File: src/rtl/ram_scan_rd.sv
// ram_scan_rd: sweeps a RAM address window with 1-cycle-latency reads and streams the
// returned words downstream through a small address-tagged FIFO. Define SCAN_MAX_TRACK_EN
// to add max_data/max_addr tracking of the largest word handed downstream.
module ram_scan_rd #(
   parameter int ADDR_LEN   = 16,
   parameter int DATA_LEN   = 8,
   parameter int FIFO_DEPTH = 4
) (
   input  logic                CLK,
   input  logic                RST_N,
   input  logic                start,
   input  logic [ADDR_LEN-1:0] base_addr,
   input  logic [ADDR_LEN:0]   length,
   output logic                rd_en,
   output logic [ADDR_LEN-1:0] rd_addr,
   input  logic [DATA_LEN-1:0] rd_data,
   output logic                out_valid,
   input  logic                out_ready,
   output logic [DATA_LEN-1:0] out_data,
   output logic [ADDR_LEN-1:0] out_addr,
   output logic                out_last,
   output logic                busy,
   output logic                done
`ifdef SCAN_MAX_TRACK_EN
   ,
   output logic [DATA_LEN-1:0] max_data,
   output logic [ADDR_LEN-1:0] max_addr
`endif
);

   localparam int PW = $clog2(FIFO_DEPTH);
   localparam int CW = PW + 1;
   localparam logic [CW:0] DEPTH_V = (CW+1)'(FIFO_DEPTH);

   typedef enum logic [1:0] {
      S_IDLE  = 2'd0,
      S_RUN   = 2'd1,
      S_DRAIN = 2'd2,
      S_DONE  = 2'd3
   } state_t;

   typedef struct packed {
      logic                last;
      logic [ADDR_LEN-1:0] addr;
      logic [DATA_LEN-1:0] data;
   } entry_t;

   state_t              state_q, state_d;
   logic [ADDR_LEN-1:0] addr_q, addr_d;
   logic [ADDR_LEN:0]   rem_q, rem_d;
   logic                infl_q, infl_d;
   logic [ADDR_LEN-1:0] infl_addr_q, infl_addr_d;
   logic                infl_last_q, infl_last_d;
   logic [PW-1:0]       wr_ptr_q, wr_ptr_d;
   logic [PW-1:0]       rd_ptr_q, rd_ptr_d;
   logic [CW-1:0]       cnt_q, cnt_d;
   entry_t              mem_q [FIFO_DEPTH];
   entry_t              mem_d [FIFO_DEPTH];
   logic [DATA_LEN-1:0] max_data_q, max_data_d;
   logic [ADDR_LEN-1:0] max_addr_q, max_addr_d;

   entry_t      head_s;
   logic        valid_s;
   logic        pop_s;
   logic        issue_s;
   logic [CW:0] occ_s;

   assign head_s  = mem_q[rd_ptr_q];
   assign valid_s = (cnt_q != '0);
   assign pop_s   = valid_s && out_ready;
   // Occupancy counts the in-flight read so a returning word always has a slot.
   assign occ_s   = {1'b0, cnt_q} + (CW+1)'(infl_q) - (CW+1)'(pop_s);
   assign issue_s = (state_q == S_RUN) && (rem_q != '0) && (occ_s < DEPTH_V);

   always_comb begin
      state_d     = state_q;
      addr_d      = addr_q;
      rem_d       = rem_q;
      infl_d      = issue_s;
      infl_addr_d = infl_addr_q;
      infl_last_d = infl_last_q;
      wr_ptr_d    = wr_ptr_q;
      rd_ptr_d    = rd_ptr_q;
      mem_d       = mem_q;
      max_data_d  = max_data_q;
      max_addr_d  = max_addr_q;

      if (infl_q) begin
         mem_d[wr_ptr_q] = '{last: infl_last_q, addr: infl_addr_q, data: rd_data};
         wr_ptr_d        = wr_ptr_q + PW'(1);
      end else begin
         wr_ptr_d = wr_ptr_q;
      end
      if (pop_s) begin
         rd_ptr_d = rd_ptr_q + PW'(1);
      end else begin
         rd_ptr_d = rd_ptr_q;
      end
      cnt_d = cnt_q + CW'(infl_q) - CW'(pop_s);

      if (pop_s && (head_s.data > max_data_q)) begin
         max_data_d = head_s.data;
         max_addr_d = head_s.addr;
      end else begin
         max_data_d = max_data_q;
      end

      case (state_q)
         S_IDLE: begin
            if (start) begin
               addr_d     = base_addr;
               rem_d      = length;
               wr_ptr_d   = '0;
               rd_ptr_d   = '0;
               cnt_d      = '0;
               max_data_d = '0;
               max_addr_d = '0;
               state_d    = (length != '0) ? S_RUN : S_DONE;
            end else begin
               state_d = S_IDLE;
            end
         end
         S_RUN: begin
            if (issue_s) begin
               addr_d      = addr_q + ADDR_LEN'(1);
               rem_d       = rem_q - (ADDR_LEN+1)'(1);
               infl_addr_d = addr_q;
               infl_last_d = (rem_q == (ADDR_LEN+1)'(1));
               state_d     = (rem_q == (ADDR_LEN+1)'(1)) ? S_DRAIN : S_RUN;
            end else begin
               state_d = S_RUN;
            end
         end
         S_DRAIN: begin
            if (pop_s && head_s.last) begin
               state_d = S_DONE;
            end else begin
               state_d = S_DRAIN;
            end
         end
         S_DONE:  state_d = S_IDLE;
         default: state_d = S_IDLE;
      endcase
   end

   always_ff @(posedge CLK) begin
      if (!RST_N) begin
         state_q     <= S_IDLE;
         addr_q      <= '0;
         rem_q       <= '0;
         infl_q      <= 1'b0;
         infl_addr_q <= '0;
         infl_last_q <= 1'b0;
         wr_ptr_q    <= '0;
         rd_ptr_q    <= '0;
         cnt_q       <= '0;
         max_data_q  <= '0;
         max_addr_q  <= '0;
         for (int i = 0; i < FIFO_DEPTH; i++) begin
            mem_q[i] <= '0;
         end
      end else begin
         state_q     <= state_d;
         addr_q      <= addr_d;
         rem_q       <= rem_d;
         infl_q      <= infl_d;
         infl_addr_q <= infl_addr_d;
         infl_last_q <= infl_last_d;
         wr_ptr_q    <= wr_ptr_d;
         rd_ptr_q    <= rd_ptr_d;
         cnt_q       <= cnt_d;
         max_data_q  <= max_data_d;
         max_addr_q  <= max_addr_d;
         mem_q       <= mem_d;
      end
   end

   assign rd_en     = issue_s;
   assign rd_addr   = addr_q;
   assign out_valid = valid_s;
   assign out_data  = head_s.data;
   assign out_addr  = head_s.addr;
   assign out_last  = head_s.last;
   assign busy      = (state_q != S_IDLE);
   assign done      = (state_q == S_DONE);
`ifdef SCAN_MAX_TRACK_EN
   assign max_data  = max_data_q;
   assign max_addr  = max_addr_q;
`endif

endmodule

File: config.mk
export PLATFORM = asap7
export DESIGN_NAME = ram_scan_rd
export DESIGN_NICKNAME = d
export VERILOG_FILES = /design/src/rtl/ram_scan_rd.sv
export SDC_FILE = /design/constraint.sdc
export NUM_CORES = 1
export LEC_CHECK = 0
export BUFFER_PORTS_ARGS = -buffer_cell BUFx4_ASAP7_75t_R
export CELL_PAD_IN_SITES_DETAIL_PLACEMENT = 1
export CELL_PAD_IN_SITES_GLOBAL_PLACEMENT = 1
export CORE_MARGIN = 0.5
export CORE_UTILIZATION = 47
export CORNER = WC
export DETAILED_ROUTE_END_ITERATION = 8
export GPL_TIMING_DRIVEN = 0
export PLACE_DENSITY = 0.83
export SYNTH_ARGS = -nofsm -noshare
export SYNTH_HDL_FRONTEND = slang
export SYNTH_SLANG_ARGS = --single-unit
File: constraint.sdc
# times in ps, capacitances in fF
create_clock -name CLK -period 849 [get_ports CLK]
set_input_delay 169.8 -clock CLK [delete_from_list [all_inputs] [get_ports CLK]]
set_output_delay 169.8 -clock CLK [all_outputs]
set_load 10 [all_outputs]
==> flow_summary.json, run 1 <==
{
  "irDropWorstVdd_v": 0.00193,
  "cp.required_ps": 679,
  "io_pins": 90,
  "maxCapViolCount": 0,
  "syn_area_per_cell_um2": 0.121,
  "worstMarginPinSlew_ps": 169,
  "gp_routability_congestion": 0.569,
  "start_util_pct": 47.8,
  "firstDrtPassIters": 4,
  "gr-total-overflow": 0,
  "dpl.hpwl_mm": 2.19,
  "drtIter0Drc": 198,
  "total_power_uw": 631,
  "start_kind": "flop",
  "die_w_um": 17.4,
  "viasPerCell": 7.35,
  "crit_fanout": 2,
  "portBuffers": 88,
  "maxSlewHeadroom_pct": 47.1,
  "finalSetupViolations": 0,
  "wire_per_inst_um": 2.31,
  "grt_pass1_vias": 9027,
  "rows": 60,
  "layoutNonFillerInstCount": 1292,
  "clockRootBuffer": "BUFx4",
  "grt_max_degree": 17,
  "synth.distinct_cells": 37,
  "drc": 0,
  "die_h_um": 17.4,
  "ant_nets": 0,
  "vias": 9493,
  "slew_viol_final": 0,
  "clk_path_buf_depth": 2,
  "rsz0062_at_grt": "no",
  "worstSkewPairLatency_ps": 127,
  "cts_buffers": 17,
  "cts_tree": "built",
  "clock_skew_ps": 10.0,
  "hold_viol": 0,
  "yosys_warnings": 1,
  "period_share_pct": 97.2,
  "powerDensity_mw_per_mm2": 4300,
  "clock-sinks": 160,
  "synthCells": 1044,
  "ys_ff_latch": 160,
  "cp_data_arrival_time_ps": 655,
  "clkSlewWorstSetupHoldPaths_ps": 28,
  "syn_area_um2": 127,
  "design.die.area_um2": 303,
  "grt_pass1_wl_mm": 4.65,
  "syn_nets": 1090,
  "hold_class": "reg -> reg",
  "max_freq_mhz": 1210,
  "seq_area_frac_synth_pct": 36.8,
  "htree_num_levels": 4,
  "drive_gt1_share_pct": 48.5,
  "syn_to_final_growth_pct": 15.7,
  "diodes": 0,
  "critical_path_class": "reg -> out",
  "r2r_setup_slack_ps": 105,
  "end_kind": "primary output",
  "track_usage_pct": 12.1,
  "core_um2": 265,
  "p_leak_nw": 2190,
  "layout_min_cycle_time_ps": 825,
  "status": "finished, final reports clean",
  "dp_cells": 1252,
  "fin_nets": 1205,
  "drt-total-wl_mm": 2.99
}
-- timing repair --
action / 4_1_cts / 5_1_grt
setup buffers: 9 / 1
resized for setup: 5 / 1
hold buffers: 0 / 0
pin swaps: 6 / 3
setup endpoints to repair: 1 / 1
cloned: 0 / 0
-- stage by stage --
| step | cell area [µm²] | utilization (%) | hold slack (ps) | setup TNS (ps) | setup WS, ps |
|---|---|---|---|---|---|
| after detailed placement | 139 | 52.5 | 88.0 | -51.9 | -51.9 |
| final | 147 | 55.3 | 92.3 | 0 | 24.0 |
| after CTS | 146 | 55.2 | 91.0 | 0 | 3.82 |
| after floorplan | 127 | - | 83.7 | 0 | 25.3 |
| after global placement | 139 | 52.5 | 89.1 | -50.2 | -50.2 |
| after global routing | 147 | 55.3 | 93.5 | 0 | 1.51 |
-- per-layer routing --
metal | GRT usage (%) | wire length, µm | share of wire [%]
M5 | 1.88 | 37 | 1.2
M2 | 28.0 | 1190 | 40
M7 | 0 | 0 | 0
M3 | 26.1 | 1530 | 51
M6 | 0 | 0 | 0
M4 | 2.46 | 226 | 7.6
-- path summary, 6_finish.rpt --
| kind | from | endpoint | cells past startpoint |
|---|---|---|---|
| setup / recovery | cnt_q[0] | rd_en | 13 |
| hold / removal | rem_q[16] | rem_q[16] | 1 |
| setup reg to reg | cnt_q[0] | rd_addr[8] | 14 |
| hold reg to reg | rem_q[16] | rem_q[16] | 1 |
-- layout make-up --
cell class / count / area, µm²
Multi-Input combinational cell: 595 / 60.8
Buffer: 208 / 15.8
Clock buffer: 26 / 5.66
Fill cell: 1905 / 119
Clock inverter: 6 / 0.787
Inverter: 79 / 3.47
Timing Repair Buffer: 98 / 9.77
Tap cell: 120 / 3.50
Sequential cell: 160 / 46.7
-- where the power goes --
part           total, mW  switching (mW)  internal [mW]  leakage [nW]
Clock              0.184          0.0709          0.113           127
Sequential         0.225          0.0158          0.209           416
Combinational      0.221           0.120          0.100          1650
-- critical path, cell delays in order (launching register included) --
cell      delay [ps]
DFFHQNx1         100
BUFx3             42
BUFx2             32
NOR2x1            20
NOR2x1            21
OR2x2             39
FAx1              41
XNOR2x1           44
XNOR2x2           60
AND3x4            41
NAND2x2           19
BUFx6f            27
INVx2             10
BUFx6f            32
-- flip-flops by register name, indices dropped and copies added, names as in the netlist --
signal,count
infl_q,1
infl_addr_q,16
rem_q,17
cnt_q,3
wr_ptr_q,2
state_q,2
mem_q,100
rd_ptr_q,2
infl_last_q,1
rd_addr,16
-- cells by family after synthesis --
logic type	after synthesis	synth area share [%]
fa+ha+maj	1	0.161
compound gates	322	27.9
flops	160	36.8
buf+inv	289	15.3
xor+xnor	7	0.898
simple gates	265	18.9
-- layout by cell type, fill, tap and decap left out, types with 22 or more instances in the layout --
master and instances:
OAI21x1 36, DFFHQNx1 160, NAND2x1 142, BUFx4 88, AND2x2 22, BUFx2 210
INVx1 78, OA211x2 148, AO21x1 84, OR2x2 33
-- Yosys cell counts, drive strengths merged --
library cell,count,area [µm²]
AND2,22,1.92
AOI21,14,1.63
OR3,12,1.05
XNOR2,4,0.656
AO22,4,0.525
OAI21,36,4.20
AO32,17,1.98
OAI22,1,0.146
AOI221,2,0.408
AO21,85,7.45
XOR2,3,0.481
OA211,148,17.3
INV,79,3.46
OR2,33,2.89
DFFHQN,160,46.7
AND4,8,0.831
FA,1,0.204
BUF,210,15.9
OA21,13,1.33
NOR2,11,0.962
NAND3,1,0.160
AND5,4,0.467
AOI211,2,0.350
NAND2,144,12.7
OR5,3,0.350
OR4,8,0.816
AND3,19,1.79
Power figures use the tool's default switching activity.
==> inputs of run 2 (changes only) <==
==> constraint.sdc (replaced) <==
# times in ps, capacitances in fF
create_clock -name CLK -period 849 [get_ports CLK]
set_input_delay 0 -clock CLK [delete_from_list [all_inputs] [get_ports CLK]]
set_output_delay 0 -clock CLK [all_outputs]
set_load 10 [all_outputs]
==> run 2 against run 1 <==
Die area stayed put; cell area increased by 2.4%; fmax increased by 1.8%; hold slack lost 89 ps; first-iteration DRC count shrank 9.6%; cell count rose by 5.5%; non-clock buffer count up 71; clock power is 15% lower; register-to-register slack improved by 35 ps; worst setup slack improved by 15 ps; combinational power barely moved.
==> flow_summary.json, run 2 (synthesis results as in run 1) <==
{
  "status": "finished, final reports clean",
  "placed_area_um2": 139,
  "max_freq_mhz": 1230,
  "clock_skew_ps": 9.34,
  "worstMarginPinSlew_ps": 182,
  "crit_slowest_cell": "DFFHQNx1",
  "wire_per_inst_um": 2.30,
  "gr-total-overflow": 0,
  "fin_nets": 1276,
  "fillers": 1960,
  "viasPerCell": 7.24,
  "cp_data_arrival_time_ps": 810,
  "grt_pass1_wl_mm": 4.85,
  "die_h_um": 17.4,
  "ant_nets": 0,
  "maxSlewHeadroom_pct": 43.0,
  "crit_fanout": 10,
  "die_w_um": 17.4,
  "crit_buf_inv": 5,
  "gp_routability_congestion": 0.573,
  "clockRootBuffer": "BUFx4",
  "postLayoutCoreUtil_pct": 56.6,
  "path_common_cell": "BUFx3",
  "start_util_pct": 47.8,
  "firstDrtPassIters": 4,
  "dp_cells": 1252,
  "grt_pass1_vias": 9303,
  "cts_buffers": 17,
  "period_share_pct": 95.4,
  "cp.required_ps": 849,
  "core_um2": 265,
  "design.die.area_um2": 303,
  "largest_register_ffs": 100,
  "clkSlewWorstSetupHoldPaths_ps": 26,
  "whs_path_depth": 6,
  "fin_area_um2": 150,
  "slew_viol_final": 0,
  "powerDensity_mw_per_mm2": 4030,
  "drt-total-wl_mm": 3.13,
  "critical-path-top-delay-family": "simple AND/OR/NAND/NOR gates",
  "start_kind": "flop",
  "diodes": 0,
  "crit_chain": "NAND3x1 > AND3x1 > BUFx2 > NOR2x1 > OR2x2 > FAx1 > XNOR2x1 > XNOR2x2 > AND3x2 > BUFx3 > NAND2x2 > BUFx3 > INVx1 > BUFx4",
  "worstSkewPairLatency_ps": 126,
  "post-cts-setup-buffers": 0,
  "drive_gt1_share_pct": 51.2,
  "largest_registers": "mem_q x100, rem_q x17",
  "hold_viol": 0,
  "p_leak_nw": 2230,
  "drc": 0,
  "crit_cells": 14,
  "final_cell_mix": "BUFx2, DFFHQNx1, OA211x2, NAND2x1, BUFx4",
  "io_pins": 90,
  "finalSetupViolations": 0,
  "layout_commonest_cell": "BUFx2",
  "end_kind": "primary output",
  "dpl.hpwl_mm": 2.21,
  "cts_tree": "built",
  "hold_class": "in -> reg",
  "finalSetupTns_ps": 0,
  "clk_path_buf_depth": 2,
  "rsz0062_at_grt": "no",
  "drtIter0Drc": 179,
  "regMostFlops": "mem_q",
  "syn_to_final_growth_pct": 18.5,
  "maxCapViolCount": 0,
  "r2r_cells": 13,
  "clock-sinks": 160,
  "htree_num_levels": 4,
  "vias": 9866,
  "max_stage_delay_ps": 104,
  "irDropWorstVdd_v": 0.00176,
  "track_usage_pct": 12.6,
  "layoutNonFillerInstCount": 1363,
  "critical_path_class": "reg -> out",
  "grt_max_degree": 17,
  "layout_min_cycle_time_ps": 810,
  "rows": 60,
  "portBuffers": 88
}
[run 2: changes by cell type in the layout (fill, tap and decap cells not counted), sizes merged]
| cell | previous run | this run |
|---|---|---|
| BUF | 332 | 402 |
| CKINVDC | 1 | 0 |
| INV | 84 | 86 |
[run 2: worst register-to-register path, stage by stage, from the launching register on]
cell	delay [ps]
DFFHQNx1	104
NAND3x1	49
AND3x1	42
BUFx2	35
NOR2x1	22
OR2x2	41
FAx1	42
XNOR2x1	45
XNOR2x2	64
AND3x2	35
AOI21x1	66
BUFx3	72
OA21x2	42
OA21x2	31
[run 2: path summary, 6_finish.rpt]
kind	slack, ps	startpoint	to
setup / recovery	39	cnt_q[1]	rd_en
hold / removal	3	length[14]	rem_q[14]
setup reg to reg	141	cnt_q[1]	rd_addr[0]
hold reg to reg	99	rd_addr[15]	rd_addr[15]
[run 2: routing by layer]
layer	up-vias	wire length, µm	GRT usage (%)
M7	-	0	0
M6	0	0	0
M5	0	49	2.18
M4	61	226	2.29
M3	491	1650	27.7
M2	5492	1210	28.8
M1	3822	-	-
[run 2: timing repair]
item                                   4_1_cts  5_1_grt
gates resized for setup                      0        0
endpoints found under the hold margin       67        6
hold buffers                                73        6
[run 2: through the flow]
| stage | total power [mW] | hold WS, ps | setup WS (ps) |
|---|---|---|---|
| 2_1_floorplan | 0.402 | 37.5 | 108 |
| 3_3_place_gp | 0.444 | 79.7 | 144 |
| 3_5_place_dp | 0.446 | 82.0 | 140 |
| 4_1_cts | 0.603 | 0.418 | 31.4 |
| 5_1_grt | 0.620 | 0.388 | 7.05 |
| 6_report | 0.604 | 2.86 | 38.8 |
[run 2: final cells by class]
type	instances	area, µm²	area share [%]
multi-input combinational	595	60.6	40.4
sequential	160	46.7	31.1
buffer	210	15.9	10.6
timing repair buffer	167	14.7	9.82
clock buffer	25	4.62	3.08
tap	120	3.50	2.33
inverter	79	3.46	2.30
clock inverter	7	0.554	0.369
[run 2: power by group]
| part | total (mW) | switching [mW] | internal (mW) |
|---|---|---|---|
| clock | 0.157 | 0.0675 | 0.0899 |
| sequential | 0.226 | 0.0160 | 0.209 |
| combinational | 0.221 | 0.120 | 0.0994 |
==> inputs of run 3 (changes only) <==
--- a/config.mk
+++ b/config.mk
@@ -9,11 +9,11 @@
 export CELL_PAD_IN_SITES_DETAIL_PLACEMENT = 1
 export CELL_PAD_IN_SITES_GLOBAL_PLACEMENT = 1
 export CORE_MARGIN = 0.5
-export CORE_UTILIZATION = 47
+export CORE_UTILIZATION = 43
 export CORNER = WC
 export DETAILED_ROUTE_END_ITERATION = 8
 export GPL_TIMING_DRIVEN = 0
-export PLACE_DENSITY = 0.83
+export PLACE_DENSITY = 0.8
 export SYNTH_ARGS = -nofsm -noshare
 export SYNTH_HDL_FRONTEND = slang
 export SYNTH_SLANG_ARGS = --single-unit
==> constraint.sdc (replaced) <==
# times in ps, capacitances in fF
create_clock -name CLK -period 730 [get_ports CLK]
set_input_delay 0 -clock CLK [delete_from_list [all_inputs] [get_ports CLK]]
set_output_delay 0 -clock CLK [all_outputs]
set_load 10 [all_outputs]
==> run 3 against run 2 <==
Critical path depth decreased by 1; combinational power increased by 18%; non-clock buffer count increased by 2; largest cell class unchanged; cell count increased by 0.59%; critical endpoint unchanged.
==> flow_summary.json, run 3 (synthesis results as in run 1) <==
{
  "track_usage_pct": 11.7,
  "dpl.hpwl_mm": 2.21,
  "dr_wl_m4_um": 253,
  "p_leak_nw": 2250,
  "hold_viol": 0,
  "path_common_cell": "BUFx6f",
  "maxSlewHeadroom_pct": 49.2,
  "drc": 0,
  "crit_slowest_cell": "DFFHQNx1",
  "rows": 63,
  "design.die.area_um2": 330,
  "vias": 9904,
  "cts_buffers": 17,
  "final_cell_mix": "BUFx2, DFFHQNx1, OA211x2, NAND2x1, BUFx4",
  "firstDrtPassIters": 4,
  "grt_pass1_vias": 9298,
  "viasPerCell": 7.22,
  "die_w_um": 18.2,
  "powerDensity_mw_per_mm2": 4780,
  "syn_to_final_growth_pct": 19.4,
  "clock-sinks": 160,
  "hold_class": "in -> reg",
  "core_um2": 291,
  "start_kind": "flop",
  "max_stage_delay_ps": 105,
  "die_h_um": 18.2,
  "crit_fanout": 10,
  "rsz0062_at_grt": "no",
  "wl_m3_mm": 1.60,
  "largest_register_ffs": 100,
  "clockRootBuffer": "BUFx4",
  "htree_num_levels": 4,
  "max_freq_mhz": 1420,
  "end_kind": "primary output",
  "crit_buf_inv": 4,
  "top_layer": "M5",
  "wire_per_inst_um": 2.27,
  "cts_tree": "built",
  "grt_max_degree": 17,
  "clock_skew_ps": 9.94,
  "worstMarginPinSlew_ps": 163,
  "io_pins": 90,
  "layout_min_cycle_time_ps": 703,
  "gr-total-overflow": 0,
  "maxCapViolCount": 0,
  "finalSetupViolations": 0,
  "critical_path_class": "reg -> out",
  "drt-total-wl_mm": 3.11,
  "cp.required_ps": 730,
  "wl_m2_mm": 1.21,
  "fin_hold_ws_ps": 1.14,
  "postLayoutCoreUtil_pct": 51.9,
  "crit_chain": "NAND3x2 > AND3x2 > NOR2x1 > OR2x2 > FAx1 > XNOR2x1 > XNOR2x2 > AND3x2 > BUFx6f > NAND2x2 > BUFx6f > INVx1 > BUFx6f",
  "finalSetupTns_ps": 0,
  "period_share_pct": 96.3,
  "layout_commonest_cell": "BUFx2",
  "cp_data_arrival_time_ps": 703,
  "critical-path-top-delay-family": "simple AND/OR/NAND/NOR gates",
  "regMostFlops": "mem_q",
  "start_util_pct": 43.5,
  "diodes": 0,
  "largest_registers": "mem_q x100, rem_q x17",
  "ant_nets": 0,
  "drive_gt1_share_pct": 51.5,
  "fin_nets": 1278,
  "drtIter0Drc": 204,
  "gp_routability_congestion": 0.575,
  "worstSkewPairLatency_ps": 127,
  "grt_pass1_wl_mm": 4.77,
  "slew_viol_final": 0,
  "clkSlewWorstSetupHoldPaths_ps": 25,
  "status": "finished, final reports clean",
  "irDropWorstVdd_v": 0.00156,
  "portBuffers": 88,
  "clk_path_buf_depth": 2
}
-- run 3: what timing repair did --
item	4_1_cts	5_1_grt
hold endpoints to repair	69	0
setup endpoints to repair	1	1
gates resized for setup	6	1
pin swaps	4	3
hold buffers	76	0
setup buffers	6	0
-- run 3: tightest hold or removal path: stages --
cell and delay, ps:
BUFx2 23, BUFx4 38, BUFx2 29, INVx1 10, AO21x1 26, AOI221x1 20
-- run 3: worst paths after layout --
path,cells after the start,startpoint,slack (ps),to
worst max-delay path,13,cnt_q[2],27,rd_en
worst min-delay path,6,length[14],1,rem_q[14]
worst max register to register,12,cnt_q[2],52,rem_q[0]
worst min register to register,2,rd_addr[15],98,rd_addr[15]
-- run 3: cell type report --
cell class | instances | area [µm²]
Fill cell | 2059 | 140
Sequential cell | 160 | 46.7
Buffer | 209 | 16.0
Tap cell | 126 | 3.67
Clock inverter | 5 | 0.394
Clock buffer | 27 | 5.31
Multi-Input combinational cell | 595 | 60.7
Inverter | 79 | 3.46
Timing Repair Buffer | 170 | 15.0
-- run 3: where the power goes --
group          internal (mW)  total, mW  switching, mW  leakage (nW)
combinational          0.119      0.261          0.140          1720
clock                  0.120      0.199         0.0791           115
sequential             0.243      0.262         0.0186           416
-- run 3: per-layer routing --
| metal | GRT usage, % | vias to the layer above |
|---|---|---|
| M1 | - | 3825 |
| M2 | 26.6 | 5489 |
| M3 | 25.7 | 527 |
| M4 | 2.47 | 63 |
| M5 | 1.75 | 0 |
| M6 | 0 | 0 |
| M7 | 0 | - |
-- run 3: stage by stage --
step | setup slack [ps] | cells | area (µm²) | total power, mW
2_1_floorplan | 21.1 | 1044 | 127 | 0.468
3_3_place_gp | 20.9 | 1258 | 139 | 0.517
3_5_place_dp | 12.0 | 1258 | 139 | 0.519
4_1_cts | 3.32 | 1371 | 151 | 0.722
5_1_grt | 1.87 | 1371 | 151 | 0.741
6_report | 27.2 | 1371 | 151 | 0.723
